==> src/rtl/cca_scan_ctrl.sv <==
// Raster-scan sequencer for the dual-lane CCL datapath: walks the frame one pixel pair per
// accepted cycle, issues segmentation/label reads and writes labels back two stages later.
module cca_scan_ctrl #(
    parameter int IMG_W  = 64,
    parameter int IMG_H  = 48,
    parameter int ADDR_W = 11
) (
    input  logic              clk,
    input  logic              reset,
    input  logic              start,
    input  logic              mem_ready,
    output logic [ADDR_W-1:0] seg_rd_addr,
    output logic              seg_rd_en,
    output logic [ADDR_W-1:0] up_rd_addr,
    output logic              up_valid,
    output logic              left_valid,
    output logic              cca_enable,
    output logic [ADDR_W-1:0] lbl_wr_addr,
    output logic              lbl_wr_en,
    output logic              busy,
    output logic              frame_done
);

    localparam int PAIRS = IMG_W / 2;
    localparam int TOTAL = PAIRS * IMG_H;
    localparam int COL_W = $clog2(PAIRS);
    localparam int ROW_W = (IMG_H > 1) ? $clog2(IMG_H) : 1;

    localparam logic [ADDR_W-1:0] LAST_ADDR = ADDR_W'(TOTAL - 1);
    localparam logic [ADDR_W-1:0] PAIRS_A   = ADDR_W'(PAIRS);
    localparam logic [COL_W-1:0]  COL_MAX   = COL_W'(PAIRS - 1);
    localparam logic [ROW_W-1:0]  ROW_MAX   = ROW_W'(IMG_H - 1);

    typedef enum logic [1:0] {
        IDLE  = 2'd0,
        SCAN  = 2'd1,
        DRAIN = 2'd2,
        DONE  = 2'd3
    } state_t;

    state_t            state_q, state_d;
    logic [ADDR_W-1:0] rd_ptr_q, rd_ptr_d;
    logic [COL_W-1:0]  col_q, col_d;
    logic [ROW_W-1:0]  row_q, row_d;
    logic              vld_p1_q, vld_p1_d;
    logic              vld_p2_q, vld_p2_d;
    logic              busy_q, busy_d;
    logic              frame_done_q, frame_done_d;

    // Stage payloads carry no meaning while their valid bit is low, so they skip reset.
    logic [ADDR_W-1:0] addr_p1_q, addr_p1_d;
    logic [ADDR_W-1:0] addr_p2_q, addr_p2_d;
    logic              up_p1_q, up_p1_d;
    logic              left_p1_q, left_p1_d;

    logic scanning;
    logic issue;
    logic wr_fire;

    always_comb begin
        scanning = (state_q == SCAN);
        issue    = scanning && mem_ready;
        wr_fire  = vld_p2_q && mem_ready;
    end

    always_comb begin
        state_d      = state_q;
        rd_ptr_d     = rd_ptr_q;
        col_d        = col_q;
        row_d        = row_q;
        vld_p1_d     = vld_p1_q;
        vld_p2_d     = vld_p2_q;
        addr_p1_d    = addr_p1_q;
        addr_p2_d    = addr_p2_q;
        up_p1_d      = up_p1_q;
        left_p1_d    = left_p1_q;

        // p0 -> p1 -> p2: the whole pipe shifts only on a granted memory cycle
        if (mem_ready) begin
            vld_p1_d  = issue;
            addr_p1_d = rd_ptr_q;
            up_p1_d   = (row_q != '0);
            left_p1_d = (col_q != '0);
            vld_p2_d  = vld_p1_q;
            addr_p2_d = addr_p1_q;
        end

        case (state_q)
            IDLE: begin
                if (start) begin
                    state_d  = SCAN;
                    rd_ptr_d = '0;
                    col_d    = '0;
                    row_d    = '0;
                end
            end
            SCAN: begin
                if (issue) begin
                    rd_ptr_d = rd_ptr_q + ADDR_W'(1);
                    if (col_q == COL_MAX) begin
                        col_d = '0;
                        row_d = (row_q == ROW_MAX) ? '0 : row_q + ROW_W'(1);
                    end else begin
                        col_d = col_q + COL_W'(1);
                    end
                    if (rd_ptr_q == LAST_ADDR) begin
                        state_d = DRAIN;
                    end
                end
            end
            DRAIN: begin
                if (wr_fire && (addr_p2_q == LAST_ADDR)) begin
                    state_d = DONE;
                end
            end
            default: begin
                state_d = IDLE;
            end
        endcase

        busy_d       = (state_d != IDLE);
        frame_done_d = (state_d == DONE);
    end

    always_ff @(posedge clk or negedge reset) begin
        if (!reset) begin
            state_q      <= IDLE;
            rd_ptr_q     <= '0;
            col_q        <= '0;
            row_q        <= '0;
            vld_p1_q     <= 1'b0;
            vld_p2_q     <= 1'b0;
            busy_q       <= 1'b0;
            frame_done_q <= 1'b0;
        end else begin
            state_q      <= state_d;
            rd_ptr_q     <= rd_ptr_d;
            col_q        <= col_d;
            row_q        <= row_d;
            vld_p1_q     <= vld_p1_d;
            vld_p2_q     <= vld_p2_d;
            busy_q       <= busy_d;
            frame_done_q <= frame_done_d;
        end
    end

    always_ff @(posedge clk) begin
        addr_p1_q <= addr_p1_d;
        addr_p2_q <= addr_p2_d;
        up_p1_q   <= up_p1_d;
        left_p1_q <= left_p1_d;
    end

    // Address buses are forced to zero whenever their stage is empty so idle/reset reads as 0.
    always_comb begin
        seg_rd_en   = issue;
        seg_rd_addr = scanning ? rd_ptr_q : '0;
        up_rd_addr  = scanning ? (rd_ptr_q - PAIRS_A) : '0;
        up_valid    = vld_p1_q && up_p1_q;
        left_valid  = vld_p1_q && left_p1_q;
        cca_enable  = vld_p1_q && mem_ready;
        lbl_wr_en   = wr_fire;
        lbl_wr_addr = vld_p2_q ? addr_p2_q : '0;
        busy        = busy_q;
        frame_done  = frame_done_q;
    end

endmodule

==> config.mk <==
export PLATFORM = ihp-sg13g2
export DESIGN_NAME = cca_scan_ctrl
export DESIGN_NICKNAME = d
export VERILOG_FILES = /design/src/rtl/cca_scan_ctrl.sv
export SDC_FILE = /design/constraint.sdc
export NUM_CORES = 1
export LEC_CHECK = 0
export BUFFER_PORTS_ARGS = -buffer_cell sg13g2_buf_4
export CAP_MARGIN = 25
export CORE_AREA = 25 25 137 140
export CTS_BUF_LIST = sg13g2_buf_4 sg13g2_buf_8
export DETAILED_ROUTE_END_ITERATION = 10
export DIE_AREA = 0 0 162 165
export SYNTH_ARGS = -nofsm -noshare
export SYNTH_HDL_FRONTEND = slang
export SYNTH_SLANG_ARGS = --single-unit
==> constraint.sdc <==
create_clock -name clk -period 2.2 [get_ports clk]
set_input_delay 0.11 -clock clk [delete_from_list [all_inputs] [get_ports clk]]
set_output_delay 0.11 -clock clk [all_outputs]
set_load 0.03 [all_outputs]
# Yosys cells after proc, flatten, opt, wreduce, memory -nomap -nowiden
# Index checks and enable logic that the tools add are counted.
# totals
register_bits	52
in_bits	4
out_inout_bits	40
wordCells	59
# op_classes
add_sub_neg	4
eq_ne	10
n_mux	20
n_reduce_logical	13
# op_table
cell	n
$mux 11	5
$mux 6	4
$eq 11x11->1 const B	2
$pmux 11 s2	1
$mux 5	3
$pmux 6 s2	1
$add 11x1->11 const B	1
$sub 11x6->11 const B	1
$pmux 5 s2	1
$mux 2	4
$add 6x1->6 const B	1
$eq 6x6->1 const B	1
$logic_and 1x1->1	6
$pmux 2 s3	1
$reduce_bool 6->1	1
$add 5x1->5 const B	1
$eq 5x5->1 const B	1
$reduce_bool 5->1	1
$eq 2x2->1 const B	2
$ne 2x1->1 const B	2
$reduce_and 4->1	1
$reduce_bool 2->1	2
$reduce_and 3->1	1
$eq 2x1->1 const B	1
2 further kinds	2

# Depth between registers and ports, before layout
# Gate-level depths: netlist (run 1).
# depth
depth_word	5
ltp_mapped	6
ltp_nobuf	4

# Worst setup path before layout (run 1)
# No wires, ideal clock.
# synth_path
path_kind	flip-flop to output port
startpoint	reg state_q[0]
endpoint	out up_rd_addr[0]
arrival_time_ns	1.021
t_required_ns	2.090
path_slack_ns	1.069
path_stages_with_launch	6
n_path_buf	3
cell_sequence	dfrbpq_1 > buf_8 > nor2b_1 > buf_1 > and2_1 > buf_1
# synth_between
elab_chain_len	2
# synth_rtl
item	line_no	rtl
start: declaration	41	state_t state_q, state_d;
start signal: assignment	136	state_q <= state_d;
$eq 2x1->1	61	scanning = (state_q == SCAN);
$mux 11	158	up_rd_addr = scanning ? (rd_ptr_q - PAIRS_A) : '0;
end: declaration	14	output logic [ADDR_W-1:0] up_rd_addr,
# Every way passes these cells.

# Worst setup path in the final report (run 1)
# layout_path
startpoint	reg state_q[0]
endpoint	out seg_rd_addr[1]
# layout_between
elab_chain_len	2
# layout_rtl
item	line_no	rtl
$eq 2x1->1	61	
$mux 11	157	seg_rd_addr = scanning ? rd_ptr_q : '0;
end: declaration	12	output logic [ADDR_W-1:0] seg_rd_addr,
# Every way passes these cells.

==> impl_results.md, run 1 <==
- Status: complete, no violations
- Initial antenna violation count: 0
- Starting Density: 0.3760
- CTS Buf Count: 9
- CTS Buffer Depth: 2
- Cell Area, Synth: around 4700 um^2
- Critical path data required time: approximately 2.1 ns
- Setup Crit Path Kind: reg -> out
- Worst-Margin Slew: 0.2944 ns
- Crit Path Max Fanout: 8
- Tmin final: roughly 1.5 ns
- Insertion delay to the later sink of the worst-skew pair: ~0.24 ns
- Slew Limit Fails: 0
- Resize count post-CTS: 0
- Initial drt markers: a little under 90
- Crit. End Element: output port
- Die Area: between 20,000 and 30,000 um^2
- Avg Cell Area, Syn: 18.33 um^2
- Slew HR: 0.8826
- First-pass GRT wire length: approximately 13 mm
- Die H: between 150 and 200 um
- DP HPWL: 6.551 mm
- DRC: 0
- DIE WIDTH: about 160 um
- Average wire per standard cell: around 25 um
- Setup_tns: 0 ns
- Final setup fails: 0
- Fillers: about 780
- Critical-path cell list: nor2b_1, buf_1, buf_1, and2_1, buf_4
- Top delay family on crit path: buffers and inverters
- Hold Buf Count CTS: 0
- CTS tree: built
- Synth unique cells: 29
- Grt total ovfl: 0
- Clock transition at the registers of the reported paths: approximately 0.05 ns
- Pins over their fanout limit: 0
- Largest net degree at the start of global routing: 9
- Vias in the first global route: 1,955
- CTS Sinks: 52
- Setup Fix Bufs, Post-CTS: 0
- Clock Skew: ~0.0085 ns
- R2r setup slk: 1.00 ns
- Buf/Inv on CP: 3
- Flops & latches, synth: 52
- Power Dens Cells: around 480 nW/um^2
- Row cnt: 30
- N_diodes: 0
- Sequential share of the synthesized area: 0.5365
- Most common flop cell mapped by yosys: dfrbpq_1
- Total power: between 0.002 and 0.003 W
- Core Box Area: 12,630 um^2
- Maximum vdd ir drop: between 3 and 4 mV
- Share of cells above drive strength 1: 0.1607
- Critical path arrival: roughly 1.4 ns
- Max Cap Viol: 0
- CP peak stage delay: 0.26 ns
- Post-DRT Antenna Nets: 0
- Tapcells: 0
- Syn. warnings: 1
- WL final: approximately 8.4 mm
- GPL Wtd Cong: around 0.5
- Number of vias per cell: 5.679
- Leakage power: between 400 and 500 nW
- Fin crit share: 0.6710
- GRT Total Usage: 0.04401
- CP max stage cell: dfrbpq_1
- Root buffer cell: buf_4
- Area Overhead vs Synth: 18.57%
- Nets: 338
- F_max: roughly 0.68 GHz
- Final Hold Viols: 0
- Setup repair after global routing missed its margin: false
- Boundary Pins: between 40 and 50
- Detailed-route via count: approximately 1,900
- CTS H-tree depth: 3
- Min-delay worst type: in -> async
- Port Buffer Count: 43
- Most common cell on crit path: buf_1
- Syn Inst Count: approximately 260
- Router iterations before antenna repair: 4
- Worst hold slack: roughly 0.08 ns
- Startpoint types: flip-flop
-- state kept, by name, summed over array words and instances, names as in the netlist --
register / count
addr_p2_q: 11
left_p1_q: 1
row_q: 6
up_p1_q: 1
col_q: 5
busy: 1
rd_ptr_q: 11
state_q: 2
vld_p1_q: 1
frame_done: 1
addr_p1_q: 11
vld_p2_q: 1
-- path summary, 6_finish.rpt --
check                                         from                      end  depth (start not counted)
hold reg to reg            addr_p1_q[10]$_DFFE_PP_  addr_p1_q[10]$_DFFE_PP_                          2
min in group clk                             start           busy$_DFF_PN0_                          3
setup reg to reg              state_q[0]$_DFF_PN0_  rd_ptr_q[6]$_DFFE_PN0P_                          5
hold / removal                               reset     frame_done$_DFF_PN0_                          1
setup / recovery              state_q[0]$_DFF_PN0_           seg_rd_addr[1]                          5
max in group asynchronous                    reset  rd_ptr_q[3]$_DFFE_PN0P_                          3
-- worst register-to-register path: cells and delay by family, from the launching register on --
kind | cells | stage delay, ns
muxes | 1 | 0.19
DFF | 1 | 0.25
buffers and inverters | 1 | 0.16
and+or+nand+nor | 2 | 0.40
AOI/OAI and AO/OA | 1 | 0.08
-- cell usage after synthesis (all sizes together) (3+ instances only) --
cell | n | share of area
dfrbpq | 52 | 0.54
and2 | 27 | 0.052
mux2 | 23 | 0.088
buf | 20 | 0.041
o21ai | 19 | 0.036
nor2 | 18 | 0.028
nand2 | 12 | 0.018
inv | 9 | 0.010
nand4 | 9 | 0.021
a21o | 8 | 0.021
a21oi | 8 | 0.015
nand3 | 7 | 0.013
nor3 | 7 | 0.013
nor2b | 6 | 0.011
xnor2 | 6 | 0.018
xor2 | 6 | 0.018
nor4 | 5 | 0.014
or3 | 4 | 0.011
and4 | 3 | 0.0092
nand3b | 3 | 0.0080
-- power by group --
| part | internal (W) | total [W] | switching, W |
|---|---|---|---|
| logic | 0.000333 | 0.000737 | 0.000404 |
| clock network | 0.000156 | 0.000356 | 0.000200 |
| registers | 0.00152 | 0.00163 | 0.000112 |
| total | 0.00201 | 0.00272 | 0.000716 |
-- cells by family (layout without fill, tap and decap cells) --
logic type,after synthesis,count (layout),synth area share
buf+inv,29,83,0.05082
simple gates,107,107,0.2132
other cells,1,24,0.001528
compound gates,35,35,0.07298
flops,52,52,0.5365
xor+xnor,12,12,0.03668
mux,23,23,0.08827
-- metrics by stage --
stage | setup slack, ns | area [um^2] | cells | util
6_report | 0.7237 | 5630 | 336 | 0.4458
5_1_grt | 0.5977 | 5630 | 336 | 0.4458
4_1_cts | 0.7173 | 5630 | 336 | 0.4458
3_5_place_dp | 0.9941 | 5478 | 323 | 0.4338
3_3_place_gp | 1.043 | 5478 | 323 | 0.4338
2_1_floorplan | 1.069 | 4915 | 282 | -
-- metal layers --
metal   vias up  GRT usage  wire length (um)
Metal1     1054          -                 -
Metal2      841     0.1217              4860
Metal3       13    0.06099              3381
Metal4        0   0.001390               136
Metal5        -          0                 0
-- cell usage in the layout (no fill, tap or decap), types with 3 or more instances in the layout --
master and count:
a21o_1 8, a21oi_1 8, and2_1 27, and4_1 3
buf_1 18, buf_4 52, dfrbpq_1 52, inv_1 13
mux2_1 22, nand2_1 12, nand3_1 7, nand3b_1 3
nand4_1 9, nor2_1 18, nor2b_1 6, nor3_1 7
nor4_1 4, o21ai_1 19, or3_1 4, tiehi 24
xnor2_1 6, xor2_1 6
-- area by class of cell --
class                   count  area, um^2  share of cell area
clock buffers               9       130.6             0.02320
clock inverters             4       21.77            0.003867
inverters                   9       48.99            0.008701
multi-input cells         177        1952              0.3468
flip-flops and latches     52        2547              0.4525
tie cells                  24       174.2             0.03094
repair buffers             61       754.8              0.1341
Note: power is estimated with default switching activity, not from simulation.
==> run 2: changes to the inputs <==
ABC_AREA = 1   (was unset)
CORE_AREA = 25 25 136 139   (was 25 25 137 140)
DIE_AREA = 0 0 161 164   (was 0 0 162 165)
clock period = 1.53 ns   (was 2.2 ns; I/O delays follow)
==> run 2 against run 1 <==
Clock skew down 0.0043 ns; register-to-register slack worse by 0.61 ns; synthesized cell count up 21%; combinational power up 74%; largest power group unchanged; sequential share of layout area down 0.35 points; largest cell class unchanged; wire length up 4.9%; global-route usage up 0.36 points.
==> impl_results.md, run 2 <==
- CP max stage cell: dfrbpq_1
- GRT Total Usage: 0.04759 (+0.003583)
- Metal4 wire length: 188 um (+38%)
- Most common cell on crit path: nor2_1
- Most frequent cells in the layout: inv_1 (53), dfrbpq_1 (52), buf_4 (52), nand2_1 (50), nor2_1 (48)
- Logic pwr share: 0.302 (+0.031)
- Switching Share: 0.2913 (+0.02833)
- Vias in the first global route: 2,218 (+13%)
- Starting Density: 0.3897 (+0.01365)
- Startpoint types: flip-flop
- Largest net degree at the start of global routing: 9 (unchanged)
- Row cnt: 29 (-3.3%)
- Hold Buf Count CTS: 0 (unchanged)
- Critical path data required time: 1.45 ns (-0.64 ns)
- Metal2 wire length: 5.061 mm (+4.1%)
- Synth top area share: 0.5402 (+0.003720)
- Synth top area cells: dfrbpq_1 (54%), nand2_1 (7.7%), nor2_1 (7.4%), inv_1 (5.7%), a21oi_1 (5.2%)
- Resize count post-CTS: 0 (unchanged)
- Slew HR: 0.9040 (+0.02138)
- Syn. warnings: 1 (unchanged)
- Detailed-route via count: 2,139 (+12%)
- Clock Skew: 0.004184 ns (-0.004280 ns)
- Flops & latches, synth: 52 (unchanged)
- Max Cap Viol: 0 (unchanged)
- R2r setup slk: 0.39 ns (-0.61 ns)
- Number of vias per cell: 5.402 (-4.9%)
- Largest family of logic cells by synthesized area: simple AND/OR/NAND/NOR gates
- Maximum vdd ir drop: 6.017 mV (+87%)
- Setup Fix Bufs, Post-CTS: 0 (unchanged)
- Tmin final: around 1.3 ns
- Post-DRT Antenna Nets: 0 (unchanged)
- Status: complete, no violations
- Initial drt markers: 54 (-39%)
- Cell taking the most area after synthesis: dfrbpq_1
- Clock power share: 0.123 (-0.008)
- Tapcells: 0 (unchanged)
- Switch Pwr: 0.001237 W (+73%)
- End of the critical path: up_rd_addr[10]
- Top flop regs: addr_p1_q: 11 flops, addr_p2_q: 11 flops, rd_ptr_q: 11 flops
- Router iterations before antenna repair: 4 (unchanged)
- First-pass GRT wire length: 14.18 mm (+9.8%)
- Clock transition at the registers of the reported paths: 0.05 ns (about the same)
- CTS Buf Count: 9 (unchanged)
- Avg Cell Area, Syn: 15.02 um^2 (-18%)
- Post-synth top cells: dfrbpq_1 (52), nand2_1 (50), inv_1 (49), nor2_1 (48), a21oi_1 (27)
- Grt total ovfl: 0 (unchanged)
- CTS H-tree depth: 3 (unchanged)
- Crit. Startpoint: rd_ptr_q[6]$_DFFE_PN0P_
- Nets: 398 (+18%)
- Insertion delay to the later sink of the worst-skew pair: 0.23 ns (about the same)
- Post-synthesis mux area share: 0.03463 (-0.05364)
- Min-delay worst type: in -> async
- Simple-gate share of the synthesized area: 0.2493 (+0.03611)
- Syn Inst Count: 314 (+21%)
- Metal3 WL: 3.539 mm (+4.7%)
- Total power: 0.004247 W (+56%)
- Reg-to-reg endpoint: col_q[3]$_DFFE_PN0P_
- Leakage power: 426.6 nW (-7.9%)
- CTS tree: built
- Sequential share of the synthesized area: 0.5402 (+0.003720)
- Slew Limit Fails: 0 (unchanged)
- Die H: 164 um (-0.61%)
- N_diodes: 0 (unchanged)
- Fin crit share: 0.8363
- Boundary Pins: 44 (unchanged)
- CTS Buffer Depth: 2 (unchanged)
- Xor/xnor share of the synthesized area: 0 (-0.03668)
- Final setup fails: 0 (unchanged)
- Crit. End Element: output port
- Core Box Area: 12,100 um^2 (-4.2%)
- Initial antenna violation count: 0 (unchanged)
- Area Overhead vs Synth: 20.32%
- Average wire per standard cell: 22.19 um (-11%)
- DP HPWL: 7.058 mm (+7.7%)
- Setup_tns: 0 ns (unchanged)
- Final Hold Viols: 0 (unchanged)
- R2R Path Start: state_q[1]$_DFF_PN0_
- Crit Path Max Fanout: 5 (-3)
- Root buffer cell: buf_4
- Worst-Margin Slew: 0.2408 ns (-0.05360 ns)
- DRC: 0 (unchanged)
- Seq pwr share: 0.576 (-0.023)
- Critical-path cell list: nor2_1, inv_1, nor2_1, nand2_1, nor2_1, inv_1, a21oi_1, buf_4
- Power Dens Cells: 748.6 nW/um^2 (+55%)
- Cell Area, Synth: 4716 um^2 (-0.69%)
- WL final: 8.789 mm (+4.9%)
- CP peak stage delay: 0.23 ns (-0.03 ns)
- Compound-cell area share of the yosys netlist: 0.09234 (+0.01935)
- Most common flop cell mapped by yosys: dfrbpq_1
- Share of cells above drive strength 1: 0.1641 (+0.003427)
- Worst R2R Path Depth: 8 (+3)
- GPL Wtd Cong: 0.5052 (+1.2%)
- Most numerous cell in the Yosys netlist: dfrbpq_1
- DIE WIDTH: 161 um (-0.62%)
- Pins over their fanout limit: 0 (unchanged)
- Die Area: 26,400 um^2 (-1.2%)
- Commonest non-fill, non-tap cell in the layout: inv_1
- F_max: around 0.78 GHz
- Critical path arrival: 1.20 ns (-0.17 ns)
- Setup Crit Path Kind: reg -> out
- Synth unique cells: 25 (-14%)
- Setup repair after global routing missed its margin: false
- Port Buffer Count: 43 (unchanged)
- CTS Sinks: 52 (unchanged)
- Int Power: 0.003010 W (+50%)
[run 2: cell count changes after synthesis, sizes merged, moves of 7 or more]
cell	before	now
nor2	18	51
inv	9	51
nand2	12	52
a21oi	8	28
buf	20	13
mux2	23	9
and2	27	0
[run 2: stage by stage]
stage / hold WS, ns / worst slack [ns] / utilization / area (um^2) / cells
CTS: 0.02294 / 0.2275 / 0.4688 / 5674 / 396
global route: 0.008014 / 0.06692 / 0.4688 / 5674 / 396
floorplan: 0.1735 / 0.4289 / - / 4883 / 337
finish: 0.03218 / 0.2505 / 0.4688 / 5674 / 396
global placement: 0.2758 / 0.4223 / 0.4562 / 5521 / 383
detailed placement: 0.2742 / 0.4188 / 0.4562 / 5521 / 383
[run 2: logic make-up after synthesis]
logic type,after synthesis
simple gates,142
buf+inv,64
flops,52
compound gates,46
mux,9
other cells,1
[run 2: worst min path at each step]
stage / start / end / slack [ns] / depth (start not counted)
2_1_floorplan: reset / busy$_DFF_PN0_ / 0.17 / 0
3_3_place_gp: reset / busy$_DFF_PN0_ / 0.28 / 1
3_5_place_dp: reset / frame_done$_DFF_PN0_ / 0.27 / 1
4_1_cts: reset / frame_done$_DFF_PN0_ / 0.02 / 1
5_1_grt: reset / frame_done$_DFF_PN0_ / 0.008 / 1
6_report: reset / frame_done$_DFF_PN0_ / 0.03 / 1
[run 2: area by class of cell]
cell class | count | area (um^2)
Sequential cell | 52 | 2547
Inverter | 51 | 284.9
Tie cell | 24 | 174.2
Multi-Input combinational cell | 197 | 1774
Clock inverter | 4 | 21.77
Timing Repair Buffer | 59 | 740.3
Clock buffer | 9 | 130.6
Fill cell | 735 | 6428
[run 2: power by group through the flow]
| stage | combinational, W | sequential (W) | clock, W |
|---|---|---|---|
| final | 0.00128 | 0.00244 | 0.000521 |
| after CTS | 0.00130 | 0.00245 | 0.000540 |
| after detailed placement | 0.00130 | 0.00248 | 0 |
| after global placement | 0.00128 | 0.00247 | 0 |
| after global routing | 0.00142 | 0.00248 | 0.000580 |
| after floorplan | 0.000816 | 0.00243 | 0 |
[run 2: layer usage]
metal	up-vias	GRT usage	share of wire
Metal1	1173	-	-
Metal4	0	0	0.021
Metal2	931	0.1275	0.58
Metal3	35	0.07011	0.40
Metal5	-	0	0
[run 2: worst max-delay path: cells and delay by family, from the launching register on]
kind | cells | cell delay, ns
and+or+nand+nor | 4 | 0.38
buffers and inverters | 3 | 0.25
DFF | 1 | 0.23
AOI/OAI and AO/OA | 1 | 0.11
==> run 3: changes to the inputs <==
clock period = 1.05 ns   (was 1.53 ns; I/O delays follow)
==> run 3 against run 2 <==
The run now ends with setup timing unresolved; die area did not move; clock power rose by 45%; power rose by 63%; sequential share of layout area fell by 5.3 points; global-route usage rose by 0.23 points; utilization rose by 6.4 points; critical endpoint unchanged.
==> impl_results.md, run 3 (synthesis gave the netlist of run 2 again) <==
- Crit. End Element: output port
- CTS Buf Count: 9 (unchanged)
- GPL Wtd Cong: 0.5077 (+0.49%)
- Detailed-route via count: 2,330 (+8.9%)
- Slew Limit Fails: 0 (unchanged)
- Max Cap Viol: 0 (unchanged)
- DRC: 0 (unchanged)
- First-pass GRT wire length: 14.80 mm (+4.4%)
- Share of cells above drive strength 1: 0.3122 (+0.1481)
- Placed instance area: 5641 um^2 (+2.2%)
- Top delay family on crit path: buffers and inverters
- Boundary Pins: 44 (unchanged)
- CP max stage cell: dfrbpq_2
- Pins over their fanout limit: 0 (unchanged)
- Critical path arrival: 1.02 ns (-0.18 ns)
- WL final: 9.743 mm (+11%)
- Place WS: 0.03679 ns (-0.3820 ns)
- Number of vias per cell: 5.469 (+1.3%)
- Buf/Inv on CP: 3 (unchanged)
- CP peak stage delay: 0.19 ns (-0.04 ns)
- F_max: between 0.9 and 1 GHz
- N_diodes: 0 (unchanged)
- Starting Density: 0.3897 (unchanged)
- Insertion delay to the later sink of the worst-skew pair: 0.24 ns (about the same)
- Inst Count DP: 399 (+4.2%)
- Die Area: 26,400 um^2 (unchanged)
- Worst-Margin Slew: 0.2356 ns (-0.005182 ns)
- Port Buffer Count: 43 (unchanged)
- Critical path data required time: 1.00 ns (-0.45 ns)
- CTS Sinks: 52 (unchanged)
- Most frequent cells in the layout: inv_1 (49), dfrbpq_1 (48), nand2_1 (41), buf_4 (40), nor2_1 (32)
- Status: finished with violations
- CTS H-tree depth: 3 (unchanged)
- Grt total ovfl: 0 (unchanged)
- Root buffer cell: buf_4
- Clock transition at the registers of the reported paths: 0.05 ns (about the same)
- Worst R2R Path Depth: 9 (+1)
- Setup Crit Path Kind: reg -> out
- Commonest non-fill, non-tap cell in the layout: inv_1
- Worst hold slack: 0.02402 ns (-0.008155 ns)
- Reg-to-reg endpoint: col_q[4]$_DFFE_PN0P_
- Slew HR: 0.9060 (+0.002067)
- Area Overhead vs Synth: 36.86%
- Initial antenna violation count: 0 (unchanged)
- Router iterations before antenna repair: 4 (unchanged)
- Top flop regs: addr_p1_q: 11 flops, addr_p2_q: 11 flops, rd_ptr_q: 11 flops
- Largest net degree at the start of global routing: 9 (unchanged)
- GRT Total Usage: 0.04993 (+0.002333)
- Min-delay worst type: in -> async
- CTS Buffer Depth: 2 (unchanged)
- Fin worst setup slack: -0.02017 ns (-0.2706 ns)
- DP HPWL: 7.412 mm (+5.0%)
- CTS tree: built
- Failing checks: setup timing
- Core Box Area: 12,100 um^2 (unchanged)
- Average wire per standard cell: 22.87 um (+3.0%)
- Final Hold Viols: 0 (unchanged)
- Initial drt markers: 123 (+130%)
- R2r setup slk: -0.01 ns (-0.40 ns)
- Fin crit share: 1.019
- Post-DRT Antenna Nets: 0 (unchanged)
- Leakage power: 400.8 nW (-6.0%)
- Non-Filler Instances: 426 (+7.6%)
- Clock Skew: 0.003418 ns (-0.0007666 ns)
- Tapcells: 0 (unchanged)
- Final setup fails: 5 (+5)
- Vias in the first global route: 2,313 (+4.3%)
- Fin util: 0.5333 (+0.06447)
- R2R Path Start: state_q[1]$_DFF_PN0_
- Most common cell on crit path: nor2_2
- Tmin final: ~1.1 ns
- Power Dens Cells: 1071 nW/um^2 (+43%)
- Nets: 428 (+7.5%)
- Crit Path Max Fanout: 3 (-2)
- Critical-path cell list: nor2_2, inv_2, nor2_2, nand2_2, buf_2, o21ai_1, a21oi_2, buf_8
- Startpoint types: flip-flop
- DIE WIDTH: 161 um (unchanged)
- Setup repair after global routing missed its margin: true
- Row cnt: 29 (unchanged)
- Post-Layout Inst Area: 6454 um^2 (+14%)
- Die H: 164 um (unchanged)
- Maximum vdd ir drop: 8.843 mV (+47%)
## run 3: area by class of cell
cell class                      instances  area, um^2
Clock buffer                            9       130.6
Tie cell                               24       174.2
Clock inverter                          4       21.77
Inverter                               51       310.3
Fill cell                             671        5648
Sequential cell                        52        2555
Multi-Input combinational cell        197        1967
Timing Repair Buffer                   89        1295
## run 3: worst max-delay path by stage
stage	startpoint	endpoint	slack [ns]	depth (start not counted)
floorplan	state_q[1]$_DFF_PN0_	up_rd_addr[0]	-0.03	6
global placement	rd_ptr_q[6]$_DFFE_PN0P_	up_rd_addr[10]	0.04	8
detailed placement	rd_ptr_q[6]$_DFFE_PN0P_	up_rd_addr[10]	0.04	8
CTS	rd_ptr_q[6]$_DFFE_PN0P_	up_rd_addr[10]	-0.05	8
global route	rd_ptr_q[6]$_DFFE_PN0P_	up_rd_addr[10]	-0.11	8
finish	rd_ptr_q[6]$_DFFE_PN0P_	up_rd_addr[10]	-0.02	8
## run 3: stage by stage
step	TNS, ns	power, W
6_report	-0.04610	0.006910
4_1_cts	-0.1513	0.006504
5_1_grt	-1.652	0.007282
3_3_place_gp	0	0.005519
2_1_floorplan	-0.1086	0.004723
3_5_place_dp	0	0.005556
## run 3: timing repair
action | CTS | global route
setup buffers | 9 | 8
hold buffers | 0 | 0
pin swaps | 5 | 12
gates resized for setup | 32 | 58
endpoints found under the setup margin | 22 | 48
## run 3: power by group
group	switching, W	internal [W]	total (W)
Clock	0.000427	0.000327	0.000755
Sequential	0.000247	0.00332	0.00357
Combinational	0.00134	0.00125	0.00258
Total	0.00201	0.00490	0.00691
## run 3: layer usage
layer,routed length (um),global-route usage,vias to the layer above
Metal1,-,-,1234
Metal2,5834,0.1416,1041
Metal3,3683,0.06709,55
Metal4,225,0.0006966,0
Metal5,0,0,-
